### config.mk
export PLATFORM = asap7
export DESIGN_NAME = maze_env
export DESIGN_NICKNAME = d
export VERILOG_FILES = /design/src/rtl/maze_env.sv
export SDC_FILE = /design/constraint.sdc
export NUM_CORES = 1
export LEC_CHECK = 0
export BUFFER_PORTS_ARGS = -buffer_cell BUFx4_ASAP7_75t_R
export CORE_AREA = 1.5 1.5 9.8 10
export CORNER = BC
export DETAILED_ROUTE_END_ITERATION = 10
export DIE_AREA = 0 0 11.3 11.5
export GPL_TIMING_DRIVEN = 1
export SLEW_MARGIN = 20
export SYNTH_ARGS = -nofsm -noshare
export SYNTH_HDL_FRONTEND = slang
export SYNTH_SLANG_ARGS = --single-unit
export TNS_END_PERCENT = 100
### constraint.sdc
# times in ps, capacitances in fF
create_clock -name clk -period 397 [get_ports clk]
set_clock_uncertainty 5 [all_clocks]
set_input_delay 59.55 -clock clk [delete_from_list [all_inputs] [get_ports clk]]
set_output_delay 59.55 -clock clk [all_outputs]
set_load 5 [all_outputs]
### src/rtl/maze_env.sv
// Grid-world model closing the loop around a robot controller: turns f/r commands into
// h/l wall sensors while tracking position, heading, accepted moves and goal arrival.
module maze_env #(
    parameter int unsigned MAP_W = 8,
    parameter int unsigned MAP_H = 8,
    parameter logic [MAP_W*MAP_H-1:0] MAP_BITS = '0,
    parameter int unsigned START_X = 0,
    parameter int unsigned START_Y = 0,
    parameter logic [1:0] START_DIR = 2'd0,
    parameter int unsigned GOAL_X = MAP_W - 1,
    parameter int unsigned GOAL_Y = MAP_H - 1
) (
    input  logic        clk,
    input  logic        rst_n,
    input  logic        step,
    input  logic        f,
    input  logic        r,
    output logic        h,
    output logic        l,
    output logic [3:0]  pos_x,
    output logic [3:0]  pos_y,
    output logic [1:0]  dir,
    output logic        bump,
    output logic        cmd_err,
    output logic        done,
    output logic [15:0] moves
);

    localparam logic START_DONE = (START_X == GOAL_X) && (START_Y == GOAL_Y);

    if (MAP_BITS[START_Y*MAP_W+START_X]) begin : g_bad_start
        $error("maze_env: start cell (%0d,%0d) is a wall", START_X, START_Y);
    end

    // Signed 6-bit coordinates so stepping off either edge goes out of range, never wraps.
    function automatic logic signed [5:0] off_x(input logic [1:0] d);
        return (d == 2'd1) ? 6'sd1 : (d == 2'd3) ? -6'sd1 : 6'sd0;
    endfunction

    function automatic logic signed [5:0] off_y(input logic [1:0] d);
        return (d == 2'd0) ? -6'sd1 : (d == 2'd2) ? 6'sd1 : 6'sd0;
    endfunction

    function automatic logic cell_blocked(input logic signed [5:0] x,
                                          input logic signed [5:0] y);
        logic [7:0] idx;
        if (x < 6'sd0 || y < 6'sd0 || x >= $signed(6'(MAP_W)) || y >= $signed(6'(MAP_H))) begin
            return 1'b1;
        end
        idx = 8'(y[3:0]) * 8'(MAP_W) + 8'(x[3:0]);
        return MAP_BITS[idx];
    endfunction

    logic [3:0]  pos_x_q, pos_x_d, pos_y_q, pos_y_d;
    logic [1:0]  dir_q, dir_d, left_dir;
    logic        bump_q, bump_d, cmd_err_q, cmd_err_d, done_q, done_d;
    logic [15:0] moves_q, moves_d;
    logic signed [5:0] ahead_x, ahead_y, left_x, left_y;

    always_comb begin
        left_dir = dir_q + 2'd3;
        ahead_x  = $signed({2'b00, pos_x_q}) + off_x(dir_q);
        ahead_y  = $signed({2'b00, pos_y_q}) + off_y(dir_q);
        left_x   = $signed({2'b00, pos_x_q}) + off_x(left_dir);
        left_y   = $signed({2'b00, pos_y_q}) + off_y(left_dir);
        h        = cell_blocked(ahead_x, ahead_y);
        l        = cell_blocked(left_x, left_y);
    end

    always_comb begin
        pos_x_d   = pos_x_q;
        pos_y_d   = pos_y_q;
        dir_d     = dir_q;
        moves_d   = moves_q;
        done_d    = done_q;
        bump_d    = 1'b0;
        cmd_err_d = 1'b0;
        if (step && !done_q) begin
            if (r) begin
                dir_d     = dir_q + 2'd1;
                cmd_err_d = f;
            end else if (f) begin
                if (h) begin
                    bump_d = 1'b1;
                end else begin
                    pos_x_d = ahead_x[3:0];
                    pos_y_d = ahead_y[3:0];
                    if (moves_q != 16'hFFFF) moves_d = moves_q + 16'd1;
                    if (ahead_x == $signed(6'(GOAL_X)) && ahead_y == $signed(6'(GOAL_Y))) begin
                        done_d = 1'b1;
                    end
                end
            end
        end
    end

    always_ff @(posedge clk or negedge rst_n) begin
        if (!rst_n) begin
            pos_x_q   <= 4'(START_X);
            pos_y_q   <= 4'(START_Y);
            dir_q     <= START_DIR;
            bump_q    <= 1'b0;
            cmd_err_q <= 1'b0;
            done_q    <= START_DONE;
            moves_q   <= 16'd0;
        end else begin
            pos_x_q   <= pos_x_d;
            pos_y_q   <= pos_y_d;
            dir_q     <= dir_d;
            bump_q    <= bump_d;
            cmd_err_q <= cmd_err_d;
            done_q    <= done_d;
            moves_q   <= moves_d;
        end
    end

    assign pos_x   = pos_x_q;
    assign pos_y   = pos_y_q;
    assign dir     = dir_q;
    assign bump    = bump_q;
    assign cmd_err = cmd_err_q;
    assign done    = done_q;
    assign moves   = moves_q;

endmodule
* Word-level counts from Yosys, hierarchy flattened
Memories as Yosys holds them, arrays and structs flattened. Cells that the tools add are included.
Storage, ports and cells: bits in read-only memories 128, word-level logic and storage cells 76, output and inout port bits 31, memories kept 2, bits in registers 29, input port bits 5
Operators by class: order comparisons 10, reductions and logical operators 15, mux-type cells 22, equal/unequal tests 9, add/sub/neg operators 9, bitwise logic cells 2
Memory list:
- (no name shown) | depth 64, bits a word 1, read ports 1, clocked after memory_dff 0, write ports 0, line 51 | return MAP_BITS[idx];
- (no name shown) | depth 64, bits a word 1, read ports 1, clocked after memory_dff 0, write ports 0, line 51
Operators with widths (number):
- $mux W6 | 6
- $add A5 B6 Y6 | 4
- $ge A6 B5 Y1 const B | 4
- $lt A6 B1 Y1 const B | 4
- $add A16 B1 Y16 const B | 1
- $add A7 B4 Y8 | 2
- $lt A8 B7 Y1 const B | 2
- $mux W1 | 16
- $ne A16 B16 Y1 const B | 1
- $eq A6 B4 Y1 const B | 2
- $reduce_and A5 Y1 | 2
- $eq A2 B2 Y1 const B | 4
- $logic_or A1 B1 Y1 | 6
- $eq A2 B1 Y1 const B | 2
- $logic_not A2 Y1 | 2
- $reduce_and A4 Y1 | 1
- $add A2 B1 Y2 const B | 1
- $add A2 B2 Y2 const B | 1
- $logic_and A1 B1 Y1 | 2
- $not A1 Y1 | 2
- $reduce_and A2 Y1 | 1
- $logic_not A1 Y1 | 1

* Logic depth before layout (Yosys ltp)
Gate-level depths: netlist of the first run.
depth in word-level cells 14, gate-level depth with buffers 13, depth with buffers taken out 10

* Worst setup path before layout of the first run
Ideal clock, no wire load.
path type reg-to-output, start point reg dir_q[1], in the netlist dir[1], end point out h, buffers on the path 3, setup slack 74.6 ps, data arrival time 257.8 ps, stages on the path, launching flop included 12, required time 332.4 ps, cell sequence DFFASRHQNx1 > BUFx6f > OR2x2 > BUFx6f > FAx1 > FAx1 > XNOR2x2 > XNOR2x2 > OA211x2 > BUFx6f > INVx1 > OR3x1
On the way: word-level cells in the longest chain between the ends 10, elaborated cells between the ends (all ways) 22, classes of those cells add/sub (3); order compare (4); eq/ne (3); mux (7); reduce/logical (4); memory (1)
RTL lines:
- from (decl) | line 55 | logic [1:0] dir_q, dir_d, left_dir;
- from (signal assigned) | line 109 | dir_q <= dir_d;
- branches (longest 9 deep; another with $add A7 B4 Y8)
- $mux W1 * | line 50 | idx = 8'(y[3:0]) * 8'(MAP_W) + 8'(x[3:0]);
- to (decl) | line 18 | output logic h,
Mark *: on every way between the ends. The select of a mux whose other input is x is not followed.

* Final worst setup path of the first run
Same ends and word-level chain as after synthesis.

==> results of run 1 <==
## cells by family after synthesis
family / count (synthesis) / share of synthesized area
simple gates: 71 / 0.257
compound gates: 17 / 0.0671
flops: 29 / 0.415
xor+xnor: 22 / 0.135
fa+ha+maj: 3 / 0.0231
other cells: 1 / 0.00165
buf+inv: 47 / 0.102
## worst max-delay path by stage
| stage | endpoint | slack (ps) |
|---|---|---|
| floorplan | h | 75 |
| global placement | h | 53 |
| detailed placement | h | 47 |
| CTS | h | 5 |
| global route | h | 1 |
| finish | h | 11 |
## metrics by stage
stage                     worst slack (ps)  power (mW)  cell area (µm²)   util  hold slack [ps]
after floorplan                       74.6       0.488             27.7      -             35.4
after global placement                53.3       0.545             32.3  0.466             37.5
after detailed placement              47.4       0.545             32.3  0.466             37.2
after CTS                             5.32       0.612             32.9  0.475             26.5
after global routing                  1.48       0.640             33.1  0.479             24.6
final                                 11.4       0.616             33.1  0.479             22.7
## worst reg2reg max path, stage by stage (launching register included)
cell and delay (ps):
DFFASRHQNx1_ASAP7_75t_R 60, OR2x2_ASAP7_75t_R 35, FAx1_ASAP7_75t_R 35, FAx1_ASAP7_75t_R 23, XNOR2x2_ASAP7_75t_R 26, XNOR2x2_ASAP7_75t_R 24, OA211x2_ASAP7_75t_R 36, NAND2x2_ASAP7_75t_R 34
OR5x1_ASAP7_75t_R 33, XNOR2x2_ASAP7_75t_R 21
## placed cells by master, fill, tap and decap left out
| cell type | instances |
|---|---|
| BUFx8_ASAP7_75t_R | 1 |
| INVx5_ASAP7_75t_R | 1 |
| XNOR2x2_ASAP7_75t_R | 19 |
| NOR2x2_ASAP7_75t_R | 2 |
| OR5x1_ASAP7_75t_R | 2 |
| AOI22x1_ASAP7_75t_R | 1 |
| OR2x2_ASAP7_75t_R | 5 |
| NAND2x2_ASAP7_75t_R | 1 |
| AOI21x1_ASAP7_75t_R | 3 |
| BUFx4_ASAP7_75t_R | 35 |
| NAND2x1_ASAP7_75t_R | 4 |
| AND2x2_ASAP7_75t_R | 8 |
| BUFx2_ASAP7_75t_R | 6 |
| AND3x1_ASAP7_75t_R | 10 |
| OR4x1_ASAP7_75t_R | 13 |
| XNOR2x1_ASAP7_75t_R | 3 |
| OR3x1_ASAP7_75t_R | 14 |
| TIEHIx1_ASAP7_75t_R | 29 |
| OA211x2_ASAP7_75t_R | 2 |
| OA21x2_ASAP7_75t_R | 4 |
| BUFx3_ASAP7_75t_R | 4 |
| AO21x1_ASAP7_75t_R | 6 |
| AND5x1_ASAP7_75t_R | 1 |
| AND4x1_ASAP7_75t_R | 6 |
| INVx1_ASAP7_75t_R | 36 |
| FAx1_ASAP7_75t_R | 3 |
| OAI21x1_ASAP7_75t_R | 1 |
| NOR3x1_ASAP7_75t_R | 1 |
| INVx2_ASAP7_75t_R | 1 |
| DFFASRHQNx1_ASAP7_75t_R | 29 |
| NOR2x1_ASAP7_75t_R | 4 |
## per-layer routing
layer	up-vias	routed length, µm	track usage
M6	0	0	0
M4	23	42	0.0242
M3	93	238	0.0934
M2	1001	197	0.108
M7	-	0	0
M1	702	-	-
M5	0	16	0.0132
## sequential cells by signal, indices dropped and copies added, names as in the netlist
| register | cells |
|---|---|
| moves | 16 |
| pos_x | 4 |
| done | 1 |
| dir | 2 |
| bump | 1 |
| pos_y | 4 |
| cmd_err | 1 |
## power by group through the flow
stage               Sequential [mW]  Clock [mW]  Combinational, mW
floorplan                     0.147           0              0.341
global placement              0.163           0              0.381
detailed placement            0.163           0              0.382
CTS                           0.161      0.0684              0.383
global route                  0.162      0.0725              0.406
finish                        0.160      0.0668              0.390
## area by class of cell
class	instances	area [µm²]
flip-flops and latches	29	11.0
tie cells	29	1.27
clock buffers	7	0.612
well taps	62	1.81
inverters	38	1.74
repair buffers	39	3.92
fillers	381	36.0
multi-input cells	113	12.8
==> Flow_metrics.wiki, run 1 <==
{| class="wikitable"
! Metric !! Value
|-
| Run status || finished, final reports clean
|-
| Number of synthesized register bits || 29
|-
| Number of cells on the worst reg-to-reg path || 9
|-
| Highest attainable clock frequency || 2.59 GHz
|-
| Largest area contributor in the netlist || DFFASRHQNx1_ASAP7_75t_R
|-
| Slowest cell delay on critical path || 60 ps
|-
| Cell count after synthesis || 190
|-
| Fraction of the yosys area taken by sequential cells || 0.415
|-
| Ordered cell list for the critical path || OR2x2, FAx1, FAx1, XNOR2x2, XNOR2x2, OA211x2, INVx1, OR3x1, BUFx4
|-
| Hold Violations, Final || 0
|-
| # port buffers || 35
|-
| Die span in y || 11.5 µm
|-
| Number of vias in the routed layout || 1,819
|-
| Setup slack of the most critical reg-to-reg path || 52 ps
|-
| Largest cells by area after synthesis || DFFASRHQNx1_ASAP7_75t_R 41%, XNOR2x2_ASAP7_75t_R 11%, INVx1_ASAP7_75t_R 5.9%, OR4x1_ASAP7_75t_R 5.0%, OR3x1_ASAP7_75t_R 4.6%
|-
| Worst EP arrival || 321 ps
|-
| Hold crit path type || input pin to asynchronous set/reset pin
|-
| Fin. max-slew vios || 0
|-
| Number of DRC violations after detailed routing || 0
|-
| Clock net sink count || 29
|-
| Maximum number of pins on one net before global-route repair || 30
|-
| Fraction of layout cells with a size suffix above 1 || 0.349
|-
| Root buffer cell || BUFx2_ASAP7_75t_R
|-
| First-pass GRT wire length || 818 µm
|-
| Total number of nets in the final design || 263
|-
| Combinational share of power || 0.633
|-
| Clock tree from TritonCTS || done
|-
| Least-Margin Pin Slew || 77.0 ps
|-
| Pwr/cell area || 18,600 nW/µm²
|-
| Fraction of power consumed by sequential logic || 0.259
|-
| Number of DRC markers after the initial detailed-route iteration || 57
|-
| Routability congestion estimate from global placement || 0.533
|-
| Yosys cell types || 30
|-
| Number of core rows || 31
|-
| Main synth FF type || DFFASRHQNx1_ASAP7_75t_R
|-
| Bufs and invs on worst path || 2
|-
| Origin of the critical flop-to-flop path || dir[1]
|-
| DR WL/cell || 1.56 µm
|-
| Switching component of the power || 0.272 mW
|-
| Overall routing resource usage || 0.0485
|-
| Shortest period the worst path allows || 386 ps
|-
| Total length of routed wires || 495 µm
|-
| Remaining Overflow, GRT || 0
|-
| Cts bufs inserted || 5
|-
| Capturing element type of the critical path || output port
|-
| Worst R2R End || moves[3]
|-
| Number of warnings printed during yosys synthesis || 1
|-
| Post-DRT Antenna Nets || 0
|-
| Area of the mapped netlist || 26.5 µm²
|-
| Slowest-stage cell, CP || DFFASRHQNx1_ASAP7_75t_R
|-
| Detail-routed via count per cell || 5.74
|-
| Part of the cycle the worst path needs || 0.971
|-
| DP HPWL || 387 µm
|-
| Worst setup path category || flip-flop to output port
|-
| Worst-skew pair later-pin latency || 35 ps
|-
| Cell total after placement || 307
|-
| Internal power || 0.344 mW
|-
| Post CTS Setup Buffer Count || 0
|-
| Top Family by Delay on Critical Path || flip-flops
|-
| Async SR Flop Fraction || 1.00
|-
| Post-cts hold buffer count || 0
|-
| Overall die area || 130 µm²
|-
| Setup TNS || 0 ps
|-
| Slew HR || 0.759
|-
| Leakage power of the design || 18.9 nW
|-
| Number of optimization iterations in the first detailed-route pass || 2
|-
| Switch share || 0.442
|-
| Kind of launch point of the worst setup path || flip-flop
|-
| Biggest fanout along the worst timing path || 8
|-
| Share of Yosys cell area claimed by the top area cell type || 0.415
|-
| Crit path depth || 9
|-
| Max-capacitance violation count || 0
|-
| Number of inserted diodes || 0
|-
| Top-count cell post-synth || INVx1_ASAP7_75t_R
|-
| CTS H-tree depth || 2
|-
| Area growth from synthesis to layout || 24.9%
|-
| Clock network fraction of design power || 0.108
|-
| Starting density of the core || 0.384
|-
| Setup-failing EPs final || 0
|-
| IO Count || 36
|-
| Vias in the first global route || 1,733
|-
| Required arrival time at the worst endpoint || 332 ps
|-
| Unrepaired setup endpoints after global routing || false
|-
| Largest vdd supply drop || 4.38 mV
|-
| Clock slew at the register clock pins of the worst setup and hold paths || 19 ps
|-
| Post_cts resized || 0
|-
| Avg Synthesized Cell Area || 0.140 µm²
|-
| Post-layout instance count excluding filler cells || 317
|-
| Max clock buf depth || 2
|-
| Die W || 11.3 µm
|-
| Total core area || 69.2 µm²
|-
| Most numerous cell types in the synthesized netlist || 36 x INVx1_ASAP7_75t_R, 29 x DFFASRHQNx1_ASAP7_75t_R, 19 x XNOR2x2_ASAP7_75t_R
|-
| Critical Path Start || dir[1]
|}
Note: power is estimated with default switching activity, not from simulation.
==> inputs of run 2 (changes only) <==
--- a/config.mk
+++ b/config.mk
@@ -5,11 +5,12 @@
 export SDC_FILE = /design/constraint.sdc
 export NUM_CORES = 1
 export LEC_CHECK = 0
+export ABC_AREA = 1
 export BUFFER_PORTS_ARGS = -buffer_cell BUFx4_ASAP7_75t_R
-export CORE_AREA = 1.5 1.5 9.8 10
+export CORE_AREA = 1.5 1.5 10.9 11.1
 export CORNER = BC
 export DETAILED_ROUTE_END_ITERATION = 10
-export DIE_AREA = 0 0 11.3 11.5
+export DIE_AREA = 0 0 12.4 12.6
 export GPL_TIMING_DRIVEN = 1
 export SLEW_MARGIN = 20
 export SYNTH_ARGS = -nofsm -noshare
==> run 2 against run 1 <==
  * First-iteration DRC count down 28%
  * Critical path type unchanged
  * Sequential power down 60%
  * Count of clock-buffer cells in the layout rose by 1
  * Synthesized cell count increased by 23%
  * Critical path depth unchanged
  * Global-route usage grew 0.14 points
  * Sequential cell count unchanged
  * Routed wire length up 22%
  * Synthesized area increased by 28%
  * Largest cell class unchanged
  * Die area rose by 20%
  * Highest routed layer unchanged
  * Sequential share of layout area shrank 6.0 points
==> Flow_metrics.wiki, run 2 <==
{| class="wikitable"
! Metric !! Value
|-
| Total number of nets in the final design || 304
|-
| Post CTS Setup Buffer Count || 0
|-
| Setup TNS || 0 ps
|-
| Cell count after synthesis || 233
|-
| Post-layout instance count excluding filler cells || 367
|-
| Largest cells by area after synthesis || DFFASRHQNx1_ASAP7_75t_R 32%, OAI21x1_ASAP7_75t_R 8.6%, NAND3x1_ASAP7_75t_R 8.5%, XOR2x2_ASAP7_75t_R 8.0%, NAND2x2_ASAP7_75t_R 5.6%
|-
| Vias in the first global route || 2,119
|-
| Bufs and invs on worst path || 3
|-
| Top Family by Delay on Critical Path || flip-flops
|-
| Cell total after placement || 359
|-
| Main synth FF type || DFFASRHQNx1_ASAP7_75t_R
|-
| Clock slew at the register clock pins of the worst setup and hold paths || 21 ps
|-
| Post-synthesis compound-gate area fraction || 0.121
|-
| Shortest period the worst path allows || 369 ps
|-
| Number of DRC markers after the initial detailed-route iteration || 41
|-
| Hold crit path type || input pin to asynchronous set/reset pin
|-
| DR WL/cell || 1.65 µm
|-
| Largest area contributor in the netlist || DFFASRHQNx1_ASAP7_75t_R
|-
| Die W || 12.4 µm
|-
| Starting density of the core || 0.384
|-
| Ordered cell list for the critical path || NOR2x2, INVx1, FAx1, FAx1, XOR2x2, NAND3x2, NOR2x1, INVx1, BUFx4
|-
| First-pass GRT wire length || 1010 µm
|-
| # port buffers || 35
|-
| Number of vias in the routed layout || 2,103
|-
| Avg Synthesized Cell Area || 0.145 µm²
|-
| Worst-case hold slack || 24.1 ps
|-
| Worst-skew pair later-pin latency || 37 ps
|-
| Max-capacitance violation count || 0
|-
| Highest attainable clock frequency || 2.71 GHz
|-
| Post-cts hold buffer count || 0
|-
| Kind of launch point of the worst setup path || flip-flop
|-
| Area growth from synthesis to layout || 19.3%
|-
| Number of cells on the worst reg-to-reg path || 10
|-
| Post-DRT Antenna Nets || 0
|-
| Root buffer cell || BUFx2_ASAP7_75t_R
|-
| Origin of the critical flop-to-flop path || dir[0]
|-
| Pwr/cell area || 4140 nW/µm²
|-
| Total core area || 88.3 µm²
|-
| Async SR Flop Fraction || 1.00
|-
| Setup slack of the most critical reg-to-reg path || 66 ps
|-
| Max clock buf depth || 2
|-
| IO Count || 36
|-
| Slowest-stage cell, CP || DFFASRHQNx1_ASAP7_75t_R
|-
| Least-Margin Pin Slew || 115 ps
|-
| Number of core rows || 35
|-
| Number of inserted diodes || 0
|-
| Worst EP arrival || 304 ps
|-
| Largest family of logic cells by synthesized area || simple AND/OR/NAND/NOR gates
|-
| Number of synthesized register bits || 29
|-
| Most numerous cell types in the synthesized netlist || 29 x DFFASRHQNx1_ASAP7_75t_R, 29 x INVx1_ASAP7_75t_R, 25 x OAI21x1_ASAP7_75t_R
|-
| Die span in y || 12.6 µm
|-
| Worst setup path category || flip-flop to output port
|-
| Fraction of layout cells with a size suffix above 1 || 0.354
|-
| Hold Violations, Final || 0
|-
| M2 global-route usage || 0.113
|-
| Part of the cycle the worst path needs || 0.929
|-
| M4 demand-to-capacity share in global routing || 0.0170
|-
| Number of optimization iterations in the first detailed-route pass || 2
|-
| M3 Track Usage GR || 0.0981
|-
| Area of the mapped netlist || 33.9 µm²
|-
| Biggest fanout along the worst timing path || 7
|-
| Maximum number of pins on one net before global-route repair || 30
|-
| Total length of routed wires || 605 µm
|-
| Slew HR || 0.640
|-
| Largest vdd supply drop || 1.56 mV
|-
| Leakage power of the design || 23.8 nW
|-
| Worst R2R End || moves[2]
|-
| Share of Yosys cell area claimed by the top area cell type || 0.325
|-
| Leading cell type in the layout, fill and taps excluded || BUFx4_ASAP7_75t_R
|-
| Post_cts resized || 0
|-
| Clock tree from TritonCTS || done
|-
| DP HPWL || 455 µm
|-
| Run status || finished, final reports clean
|-
| Slowest cell delay on critical path || 68 ps
|-
| Xor and xnor area share after synthesis || 0.0999
|-
| Fraction of the yosys area taken by sequential cells || 0.325
|-
| Util after Layout || 0.458
|-
| Adder-cell share of the synthesized area || 0.0181
|-
| Unrepaired setup endpoints after global routing || false
|-
| Yosys cell types || 35
|-
| Fin. max-slew vios || 0
|-
| Simple-gate share of the synthesized area || 0.337
|-
| Routability congestion estimate from global placement || 0.550
|-
| Overall die area || 156 µm²
|-
| Commonest non-fill, non-tap cells in the layout || 35 x BUFx4_ASAP7_75t_R, 29 x INVx1_ASAP7_75t_R, 29 x DFFASRHQNx1_ASAP7_75t_R, 29 x TIEHIx1_ASAP7_75t_R, 25 x OAI21x1_ASAP7_75t_R
|-
| Remaining Overflow, GRT || 0
|-
| Required arrival time at the worst endpoint || 332 ps
|-
| Cts bufs inserted || 5
|-
| Max reg flops || 16
|-
| CTS H-tree depth || 2
|-
| Overall routing resource usage || 0.0499
|-
| Number of warnings printed during yosys synthesis || 1
|-
| Detail-routed via count per cell || 5.73
|-
| Highest-utilization routing layer at the global route stage || M2
|-
| Setup-failing EPs final || 0
|-
| Capturing element type of the critical path || output port
|-
| Number of DRC violations after detailed routing || 0
|-
| Clock net sink count || 29
|}
==> run 2: changes by cell type in the layout (fill, tap and decap cells not counted), moves of 16 or more <==
cell,change
OAI21x1_ASAP7_75t_R,+24
NOR2x1_ASAP7_75t_R,+16
NAND3x1_ASAP7_75t_R,+18
XOR2x2_ASAP7_75t_R,+17
XNOR2x2_ASAP7_75t_R,-16
==> run 2: layout make-up <==
type,instances,area [µm²]
clock buffer,8,0.948
multi-input combinational,154,19.5
tap,70,2.04
tie,29,1.27
fill,497,47.9
sequential,29,11.0
timing repair buffer,35,3.57
inverter,42,2.08
==> run 2: metal layers <==
metal,up-vias,routed length (µm)
M4,26,30
M7,-,0
M2,1188,249
M3,70,303
M6,0,0
M1,819,-
M5,0,21
==> run 2: kinds of logic (layout without fill, tap and decap cells) <==
kind of cell               after synthesis  in the layout
and+or+nand+nor                         94             94
adders and majority gates                3              3
xor gates and xnor gates                21             21
DFF                                     29             29
buffers and inverters                   49             85
AOI/OAI and AO/OA                       36             36
other                                    1             29
==> run 2: metrics by stage <==
stage | area [µm²] | power (mW) | worst slack (ps)
after floorplan | 35.1 | 0.0694 | 99.0
after global placement | 39.5 | 0.0732 | 73.7
after detailed placement | 39.5 | 0.0732 | 70.1
after CTS | 40.4 | 0.169 | 26.4
after global routing | 40.4 | 0.173 | 13.0
final | 40.4 | 0.167 | 28.2
==> run 2: worst max-delay path by stage <==
stage | depth (start not counted) | start | slack, ps | end
floorplan | 8 | dir[1] | 99 | h
global placement | 9 | dir[0] | 74 | h
detailed placement | 10 | dir[0] | 70 | moves[5]
CTS | 9 | dir[0] | 26 | h
global route | 9 | dir[0] | 13 | h
finish | 9 | dir[0] | 28 | h
==> run 2: report_power, final <==
group | switching [mW] | internal (mW) | leakage, nW | total [mW]
Combinational | 0.00519 | 0.00126 | 20.0 | 0.00647
Clock | 0.0399 | 0.0563 | 0.750 | 0.0962
Sequential | 0 | 0.0646 | 3.03 | 0.0646
Total | 0.0451 | 0.122 | 23.8 | 0.167
==> inputs of run 3 (changes only) <==
==> constraint.sdc (replaced) <==
# times in ps, capacitances in fF
create_clock -name clk -period 470 [get_ports clk]
set_clock_uncertainty 5 [all_clocks]
set_input_delay 70.5 -clock clk [delete_from_list [all_inputs] [get_ports clk]]
set_output_delay 70.5 -clock clk [all_outputs]
set_load 5 [all_outputs]
==> run 3 against run 2 <==
  * Worst setup slack improved by 61 ps
  * Non-clock buffer count unchanged
  * Combinational power fell by 16%
  * Die area stayed put
  * Clock power is 18% lower
  * Power shrank 17%
  * First-iteration DRC count up 20%
  * Sequential cell count unchanged
  * Sequential power shrank 15%
  * Via count fell by 0.29%
==> Flow_metrics.wiki, run 3 (synthesis results as in run 2) <==
{| class="wikitable"
! Metric !! Value
|-
| Commonest non-fill, non-tap cells in the layout || 35 x BUFx4_ASAP7_75t_R, 29 x INVx1_ASAP7_75t_R, 29 x DFFASRHQNx1_ASAP7_75t_R, 29 x TIEHIx1_ASAP7_75t_R, 25 x OAI21x1_ASAP7_75t_R
|-
| Worst setup path category || flip-flop to output port
|-
| Leakage power of the design || 23.7 nW
|-
| DR WL/cell || 1.62 µm
|-
| Number of core rows || 35
|-
| Die W || 12.4 µm
|-
| Slew HR || 0.643
|-
| Biggest fanout along the worst timing path || 7
|-
| Slowest cell delay on critical path || 68 ps
|-
| Post-layout instance count excluding filler cells || 367
|-
| Clock tree from TritonCTS || done
|-
| Overall routing resource usage || 0.0492
|-
| First-pass GRT wire length || 997 µm
|-
| Setup TNS || 0 ps
|-
| Overall die area || 156 µm²
|-
| Post CTS Setup Buffer Count || 0
|-
| Largest vdd supply drop || 1.18 mV
|-
| Cts bufs inserted || 5
|-
| Hold crit path type || flip-flop to flip-flop
|-
| Capturing element type of the critical path || output port
|-
| Required arrival time at the worst endpoint || 395 ps
|-
| Starting density of the core || 0.384
|-
| Max clock buf depth || 2
|-
| Crit path depth || 9
|-
| Pwr/cell area || 3450 nW/µm²
|-
| Total core area || 88.3 µm²
|-
| # port buffers || 35
|-
| Total number of nets in the final design || 304
|-
| DP HPWL || 451 µm
|-
| Worst-skew pair later-pin latency || 38 ps
|-
| Unrepaired setup endpoints after global routing || false
|-
| Maximum number of pins on one net before global-route repair || 30
|-
| Part of the cycle the worst path needs || 0.810
|-
| Highest attainable clock frequency || 2.63 GHz
|-
| Shortest period the worst path allows || 381 ps
|-
| Setup slack of the most critical reg-to-reg path || 139 ps
|-
| Top Family by Delay on Critical Path || flip-flops
|-
| Hold Violations, Final || 0
|-
| Detail-routed via count per cell || 5.71
|-
| Layout filler cell count || 471
|-
| CTS H-tree depth || 2
|-
| Remaining Overflow, GRT || 0
|-
| Fraction of layout cells with a size suffix above 1 || 0.354
|-
| Worst min-delay path startpoint || done
|-
| Die span in y || 12.6 µm
|-
| Leading cell type in the layout, fill and taps excluded || BUFx4_ASAP7_75t_R
|-
| Number of inserted diodes || 0
|-
| Number of DRC violations after detailed routing || 0
|-
| Worst R2R End || moves[7]
|-
| Worst EP arrival || 305 ps
|-
| Area growth from synthesis to layout || 19.2%
|-
| Hold Path End || done
|-
| Cell total after placement || 359
|-
| Clock net sink count || 29
|-
| Setup-failing EPs final || 0
|-
| Least-Margin Pin Slew || 114 ps
|-
| IO Count || 36
|-
| Number of optimization iterations in the first detailed-route pass || 3
|-
| Total length of routed wires || 593 µm
|-
| Max reg flops || 16
|-
| Vias in the first global route || 2,025
|-
| Ordered cell list for the critical path || NOR2x2, INVx1, FAx1, FAx1, XOR2x2, NAND3x2, NOR2x1, INVx1, BUFx4
|-
| Clock slew at the register clock pins of the worst setup and hold paths || 21 ps
|-
| Max-capacitance violation count || 0
|-
| Number of vias in the routed layout || 2,097
|-
| Root buffer cell || BUFx2_ASAP7_75t_R
|-
| Routability congestion estimate from global placement || 0.551
|-
| Post-cts hold buffer count || 0
|-
| Post-DRT Antenna Nets || 0
|-
| Fin. max-slew vios || 0
|-
| Number of cells on the worst hold path || 1
|-
| Run status || finished, final reports clean
|-
| Post_cts resized || 0
|-
| Bufs and invs on worst path || 3
|-
| Kind of launch point of the worst setup path || flip-flop
|-
| Number of DRC markers after the initial detailed-route iteration || 49
|-
| Number of cells on the worst reg-to-reg path || 9
|-
| Origin of the critical flop-to-flop path || dir[0]
|-
| Slowest-stage cell, CP || DFFASRHQNx1_ASAP7_75t_R
|}
==> run 3: how the worst max path moves through the flow <==
stage           start  to  slack, ps
2_1_floorplan  dir[1]   h        161
3_3_place_gp   dir[0]   h        135
3_5_place_dp   dir[0]   h        132
4_1_cts        dir[0]   h         88
5_1_grt        dir[0]   h         77
6_report       dir[0]   h         89
==> run 3: layer usage <==
layer | routed length, µm | global-route usage | vias to the layer above
M7 | 0 | 0 | -
M6 | 0 | 0 | 0
M5 | 15 | 0.0131 | 0
M4 | 34 | 0.0170 | 29
M3 | 313 | 0.101 | 70
M2 | 230 | 0.109 | 1179
M1 | - | - | 819
==> run 3: metrics by stage <==
stage          hold slack [ps]  total power [mW]  setup slack (ps)  area, µm²   util
2_1_floorplan             34.5            0.0586               161       35.1      -
3_3_place_gp              37.0            0.0619               135       39.5  0.447
3_5_place_dp              37.1            0.0619               132       39.5  0.447
4_1_cts                   35.9             0.141              87.6       40.4  0.457
5_1_grt                   33.8             0.144              76.9       40.4  0.457
6_report                  36.7             0.139              89.2       40.4  0.457
==> run 3: layout make-up <==
class	instances	area, µm²	share of cell area
inverters	42	2.08	0.0516
flip-flops and latches	29	11.0	0.272
clock buffers	8	0.904	0.0224
well taps	70	2.04	0.0506
multi-input cells	154	19.5	0.483
tie cells	29	1.27	0.0314
repair buffers	35	3.57	0.0885
==> run 3: power breakdown <==
group	switching [mW]	internal (mW)	total [mW]
Clock	0.0338	0.0455	0.0793
Sequential	0	0.0546	0.0546
Combinational	0.00434	0.00107	0.00543
Total	0.0382	0.101	0.139
